[src/rtl/bicubic_stage2_operand_issuer.sv]
// bicubic_stage2_operand_issuer: holds one 4-tap column and issues it once per phase with its weight codes
module bicubic_stage2_operand_issuer #(
  parameter int INTER_PRODUCT_WIDTH = 24,
  parameter int SCALE = 4
) (
  input  logic                           clk,
  input  logic                           rst,
  input  logic                           in_valid,
  output logic                           in_ready,
  input  logic [INTER_PRODUCT_WIDTH-1:0] in_pixel_1,
  input  logic [INTER_PRODUCT_WIDTH-1:0] in_pixel_2,
  input  logic [INTER_PRODUCT_WIDTH-1:0] in_pixel_3,
  input  logic [INTER_PRODUCT_WIDTH-1:0] in_pixel_4,
  input  logic                           in_last,
  output logic                           out_valid,
  input  logic                           out_ready,
  output logic [INTER_PRODUCT_WIDTH-1:0] pixel_1,
  output logic [INTER_PRODUCT_WIDTH-1:0] pixel_2,
  output logic [INTER_PRODUCT_WIDTH-1:0] pixel_3,
  output logic [INTER_PRODUCT_WIDTH-1:0] pixel_4,
  output logic [2:0]                     weight_1,
  output logic [2:0]                     weight_2,
  output logic [2:0]                     weight_3,
  output logic [2:0]                     weight_4,
  output logic [1:0]                     out_phase,
  output logic                           out_last
);
  typedef enum logic {IDLE, ISSUE} state_t;
  localparam logic [1:0] LAST_P = 2'(SCALE - 1);
  state_t     state;
  logic [1:0] p;
  logic       held_last;
  logic       accept;
  logic [11:0] w;
  assign in_ready  = (state == IDLE) || (p == LAST_P && out_ready);
  assign accept    = in_valid && in_ready;
  assign out_valid = (state == ISSUE);
  assign out_phase = p;
  assign out_last  = held_last && (p == LAST_P);
  // Codes are packed tap1..tap4 from MSB; forced to zero whenever nothing is issued.
  always_comb begin
    w = !out_valid  ? 12'o0000 :
        p == 2'd0   ? 12'o0123 :
        p == 2'd1   ? 12'o4567 :
        p == 2'd2   ? 12'o7654 : 12'o3210;
  end
  assign {weight_1, weight_2, weight_3, weight_4} = w;
  always_ff @(posedge clk or posedge rst) begin
    if (rst) begin
      state     <= IDLE;
      p         <= 2'd0;
      held_last <= 1'b0;
      pixel_1   <= '0;
      pixel_2   <= '0;
      pixel_3   <= '0;
      pixel_4   <= '0;
    end else if (accept) begin
      state     <= ISSUE;
      p         <= 2'd0;
      held_last <= in_last;
      pixel_1   <= in_pixel_1;
      pixel_2   <= in_pixel_2;
      pixel_3   <= in_pixel_3;
      pixel_4   <= in_pixel_4;
    end else if (out_valid && out_ready) begin
      state <= (p == LAST_P) ? IDLE : ISSUE;
      p     <= (p == LAST_P) ? 2'd0 : p + 2'd1;
    end
  end
endmodule
[config.mk]
export PLATFORM = asap7
export DESIGN_NAME = bicubic_stage2_operand_issuer
export DESIGN_NICKNAME = d
export VERILOG_FILES = /design/src/rtl/bicubic_stage2_operand_issuer.sv
export SDC_FILE = /design/constraint.sdc
export NUM_CORES = 1
export LEC_CHECK = 0
export BUFFER_PORTS_ARGS = -buffer_cell BUFx2_ASAP7_75t_R
export CAP_MARGIN = 20
export CORE_UTILIZATION = 46
export CORNER = BC
export DETAILED_ROUTE_END_ITERATION = 6
export PLACE_DENSITY = 0.87
export SKIP_CTS_REPAIR_TIMING = 1
export SYNTH_ARGS = -nofsm -noshare
export SYNTH_HDL_FRONTEND = slang
export SYNTH_SLANG_ARGS = --single-unit
[constraint.sdc]
# times in ps, capacitances in fF
create_clock -name clk -period 235 [get_ports clk]
set_input_delay 47 -clock clk [delete_from_list [all_inputs] [get_ports clk]]
set_output_delay 47 -clock clk [all_outputs]
set_load 5 [all_outputs]
==> results of run 1 <==
sequential cells by signal, summed over array words and instances, names as in the netlist:
register	cells
pixel_1	24
pixel_2	24
pixel_3	24
pixel_4	24
out_phase	2
held_last	1
out_valid	1
layout make-up:
cell class,count,area (um^2)
multi-input combinational,212,25.9
sequential,100,37.9
clock buffer,15,2.20
tap,92,2.68
clock inverter,1,0.0729
inverter,102,4.48
tie,100,4.37
timing repair buffer,233,17.9
fill,805,60.1
cell usage after synthesis (all sizes together):
cell | number | area share, %
OA21 | 97 | 14
AO32 | 1 | 0.16
NOR2 | 2 | 0.24
AO21 | 3 | 0.36
INV | 102 | 6.1
XOR2 | 1 | 0.22
TIEHI | 1 | 0.060
BUF | 62 | 6.5
AO221 | 97 | 19
AND3 | 1 | 0.12
DFFASRHQN | 100 | 52
AOI21 | 2 | 0.32
AND2 | 6 | 0.80
NAND2 | 2 | 0.24
how the worst max path moves through the flow:
stage	slack, ps	from	depth (start not counted)	end
2_1_floorplan	4	rst	1	held_last
3_3_place_gp	44	out_phase[1]	4	pixel_3[14]
3_5_place_dp	42	out_valid	3	weight_2[0]
4_1_cts	-14	out_valid	3	weight_2[0]
5_1_grt	2	out_phase[1]	3	weight_3[2]
6_report	10	out_phase[1]	3	weight_3[2]
metal layers:
layer | track usage, % | wire length [um]
M2 | 23.9 | 511
M3 | 17.9 | 781
M4 | 4.73 | 397
M5 | 4.79 | 121
M6 | 0 | 0
M7 | 0 | 0
report_power, final:
group	switching, mW	internal [mW]	total [mW]
Sequential	0.109	1.15	1.26
Combinational	1.36	1.06	2.42
Clock	0.211	0.246	0.458
Total	1.68	2.45	4.13
cells by family (layout without fill, tap and decap cells):
logic type	after synthesis	count (layout)	share of synthesized area [%]
AO/OA/AOI/OAI	200	200	33.8
buffers and inverters	164	351	12.6
flip-flops	100	100	51.9
AND/OR/NAND/NOR	11	11	1.40
other	1	100	0.0599
XOR/XNOR	1	1	0.220
==> results.md, run 1 <==
* Outcome: complete, no violations
* Num rows at 46
* Commonest non-fill, non-tap cell in the layout: BUFx2
* Post-route design area at between 90 and 100 um^2
* Die H at approximately 15 um
* Share of layout cells above drive strength 1 at 46.5%
* Ports at 214
* Die W at roughly 15 um
* Area of the core at 156 um^2
* Post-layout util at 61.4%
* Worst setup path category: flip-flop to output pin
* Final Hold Fails at 0
* Register-to-register setup slack at 24 ps
* Hold Path Depth at 2
* FMAX at 4440 MHz
* Ys Warns at 1
* Final non-filler cell total at 855
* Cell area after placement at 92.8 um^2
* Tot Pwr at 4.13 mW
* Capturing point of the worst reg2reg path: pixel_1[1]
* Seq/Total Area, Yosys at 51.9%
* Vias at 6181
* DP Worst Slack at between 40 and 50 ps
* Vias in the first global route at 5503
* Setup ws final at 9.76 ps
* Total Routing Usage GR at between 10% and 20%
* CP bufs+invs at 1
* Final Skew at 2.54 ps
* Fin. max-slew vios at 0
* Worst relative slew slack at 64.0%
* Post-DRT Antenna Nets at 0
* # setup viols final at 0
* Final Net Count at between 800 and 900
* Worst-Skew Late Latency at 48 ps
* Total wire length at 1.81 mm
* Cell family with most CP delay: flip-flops
* Avg Vias per Cell at 7.23
* Number of synthesized register bits at 100
* Post-DP HPWL at 1.27 mm
* Reg clk slew, reported paths at 24 ps
* Startpoint Class: flip-flop
* Num Clock Sinks at 100
* Unrepaired setup endpoints after global routing: no
* Leakage at 40.3 nW
* Final Critical Period at 225 ps
* Maxcap violations at 0
* Hold Path End: pixel_1[19]
* Slowest stage delay, CP at 60 ps
* Placed Cells at 834
* Yosys cell types at 18
* Reg-to-Reg Start: out_phase[1]
* H-tree depth at 3
* Pin count of the biggest net entering global routing at 67
* Setup TNS at 0 ps
* Diode count at 0
* Drt pass-1 iters at 5
* Peak supply drop at 9.29 mV
* CTS tree: done
* Synthesized instance count at 477
* Setup crit end kind: output pin
* Reg2Reg Depth at 5
* Global route overflow at 0
* Clk root buf: BUFx4
* Worst Path Required at 188 ps
* Crit-path slowest cell: DFFASRHQNx1
* Fin Hold WS at approximately 7.5 ps
* Worst hold path class: primary input to flip-flop
* Initial core utilization at 46.9%
* Critical Path Fanout Max at 5
* Most frequent cells in the layout: BUFx2, INVx1, DFFASRHQNx1, TIEHIx1
* Slew @ Worst Pin at 115 ps
* PwrDens at about 43000 nW/um^2
* DRC at 0
* Global-route wire length before repair at between 2 and 3 mm
* Mapped Area at 73.0 um^2
* CP Data Arrival Time at 178 ps
* Final period utilization at between 90% and 100%
* Area delta synth->final at 30.8%
* Wire per inst at approximately 2.1 um
* Routability cong. at 0.582
* Starting DRT DRC Count at ~360
* Avg Cell Area, Syn at 0.153 um^2
* Die area at between 200 and 250 um^2
* Total CTS buffers at 9
* Hold path start: in_pixel_1[19]
* Worst-path cell chain: XOR2x2 > AND2x2 > BUFx2
* Number of I/O port buffers at 213
* Max Buffers Root-to-Sink at 2
No activity file was read; power rests on OpenSTA's default activity.
==> inputs of run 2 (changes only) <==
--- a/config.mk
+++ b/config.mk
@@ -10,7 +10,7 @@
 export CORE_UTILIZATION = 46
 export CORNER = BC
 export DETAILED_ROUTE_END_ITERATION = 6
-export PLACE_DENSITY = 0.87
+export PLACE_DENSITY = 0.83
 export SKIP_CTS_REPAIR_TIMING = 1
 export SYNTH_ARGS = -nofsm -noshare
 export SYNTH_HDL_FRONTEND = slang
==> run 2 against run 1 <==
Compared with the run above:
- clock-buffer cell count decreased by 5
- clock skew increased by 0.49 ps
- global-route usage decreased by 0.27 points
- sequential share of layout area increased by 0.48 points
- combinational power about the same
==> results.md, run 2 (synthesized netlist as in run 1, its figures left out) <==
* Outcome: complete, no violations
* Pin count of the biggest net entering global routing at 98
* Leakage at between 30 and 40 nW
* Register-to-register setup slack at 30 ps
* Area delta synth->final at 29.2%
* Reg clk slew, reported paths at roughly 23 ps
* M2 wire length at roughly 550 um
* Drt pass-1 iters at 5
* Worst-Skew Late Latency at ~48 ps
* Total CTS buffers at 9
* Slowest stage delay, CP at approximately 58 ps
* Maxcap violations at 0
* Startpoint Class: flip-flop
* Diode count at 0
* Slew @ Worst Pin at 130 ps
* Starting DRT DRC Count at 457
* Wire per inst at roughly 2.1 um
* PwrDens at approximately 43000 nW/um^2
* DRC at 0
* Setup crit end kind: output pin
* CTS tree: done
* M4 WL at 310 um
* Cell family with most CP delay: flip-flops
* Capturing point of the worst reg2reg path: pixel_3[22]
* CP bufs+invs at 1
* Final Net Count at 854
* Area of the core at 156 um^2
* Ports at 214
* Most frequent cells in the layout: BUFx2, INVx1, DFFASRHQNx1, TIEHIx1
* Final Skew at around 3 ps
* CP Data Arrival Time at 176 ps
* Final period utilization at 95.0%
* Max Buffers Root-to-Sink at 2
* Die H at 14.6 um
* Hold Path Depth at 2
* Crit-path slowest cell: DFFASRHQNx1
* Num Clock Sinks at 100
* Critical Path Fanout Max at 4
* Setup TNS at 0 ps
* Worst hold path class: primary input to flip-flop
* Worst relative slew slack at between 50% and 60%
* Final Hold Fails at 0
* Die W at 14.6 um
* Number of I/O port buffers at approximately 210
* Share of layout cells above drive strength 1 at 46.2%
* Worst-path cell chain: XOR2x2 > AND2x2 > BUFx2
* Post-DP HPWL at 1.29 mm
* M3 wire len at 837 um
* Worst Path Required at 188 ps
* Vias in the first global route at between 5000 and 6000
* Hold Path End: pixel_1[19]
* Final Critical Period at 223 ps
* Peak supply drop at 9.32 mV
* H-tree depth at 3
* Reg-to-Reg Start: out_phase[1]
* Routability cong. at 0.578
* Clk root buf: BUFx4
* Global-route wire length before repair at 2.76 mm
* Reg2Reg Depth at 4
* Die area at roughly 210 um^2
* Avg Vias per Cell at 7.17
* Initial core utilization at between 40 and 50%
* Fin. max-slew vios at 0
* Commonest non-fill, non-tap cell in the layout: BUFx2
* Fin Hold WS at 8.81 ps
* Total Routing Usage GR at between 10% and 20%
* Unrepaired setup endpoints after global routing: no
* Vias at around 6100
* Total wire length at 1.81 mm
* Hold path start: in_pixel_1[19]
* Worst setup path category: flip-flop to output pin
* Global route overflow at 0
* Num rows at between 40 and 50
* # setup viols final at 0
* FMAX at ~4500 MHz
* Post-DRT Antenna Nets at 0
run 2: metal layers:
metal / share of wire (%) / up-vias / GRT usage, %
M1: - / 2118 / -
M5: 6.1 / 0 / 4.07
M7: 0 / - / 0
M2: 31 / 3112 / 22.8
M4: 17 / 137 / 3.81
M6: 0 / 0 / 0
M3: 46 / 730 / 19.0
run 2: worst max path at each step:
stage | depth (start not counted) | slack [ps] | endpoint | from
after floorplan | 1 | 4 | held_last | rst
after global placement | 5 | 39 | pixel_3[22] | in_valid
after detailed placement | 5 | 36 | pixel_3[22] | in_valid
after CTS | 3 | 3 | weight_3[1] | out_valid
after global routing | 3 | 6 | weight_3[1] | out_valid
final | 3 | 12 | weight_2[2] | out_phase[1]
run 2: area by class of cell:
class	instances	area [um^2]
repair buffers	228	17.4
clock inverters	6	0.467
flip-flops and latches	100	37.9
inverters	102	4.48
multi-input cells	212	25.9
clock buffers	10	1.09
fillers	763	61.3
tie cells	100	4.37
well taps	92	2.68
run 2: per-stage QoR:
stage	worst slack, ps	total power [mW]	cell area [um^2]	utilization (%)	std cells
2_1_floorplan	4.45	3.16	77.3	-	576
5_1_grt	5.65	4.14	94.3	60.6	850
3_5_place_dp	36.0	3.69	92.6	59.5	832
6_report	11.7	4.02	94.3	60.6	850
3_3_place_gp	39.2	3.66	92.6	59.5	832
4_1_cts	3.02	4.02	94.1	60.5	848
run 2: power by group:
| part | internal, mW | leakage, nW | switching, mW |
|---|---|---|---|
| Clock | 0.126 | 1.16 | 0.219 |
| Combinational | 1.05 | 26.0 | 1.38 |
| Sequential | 1.15 | 12.3 | 0.108 |
| Total | 2.32 | 39.4 | 1.70 |
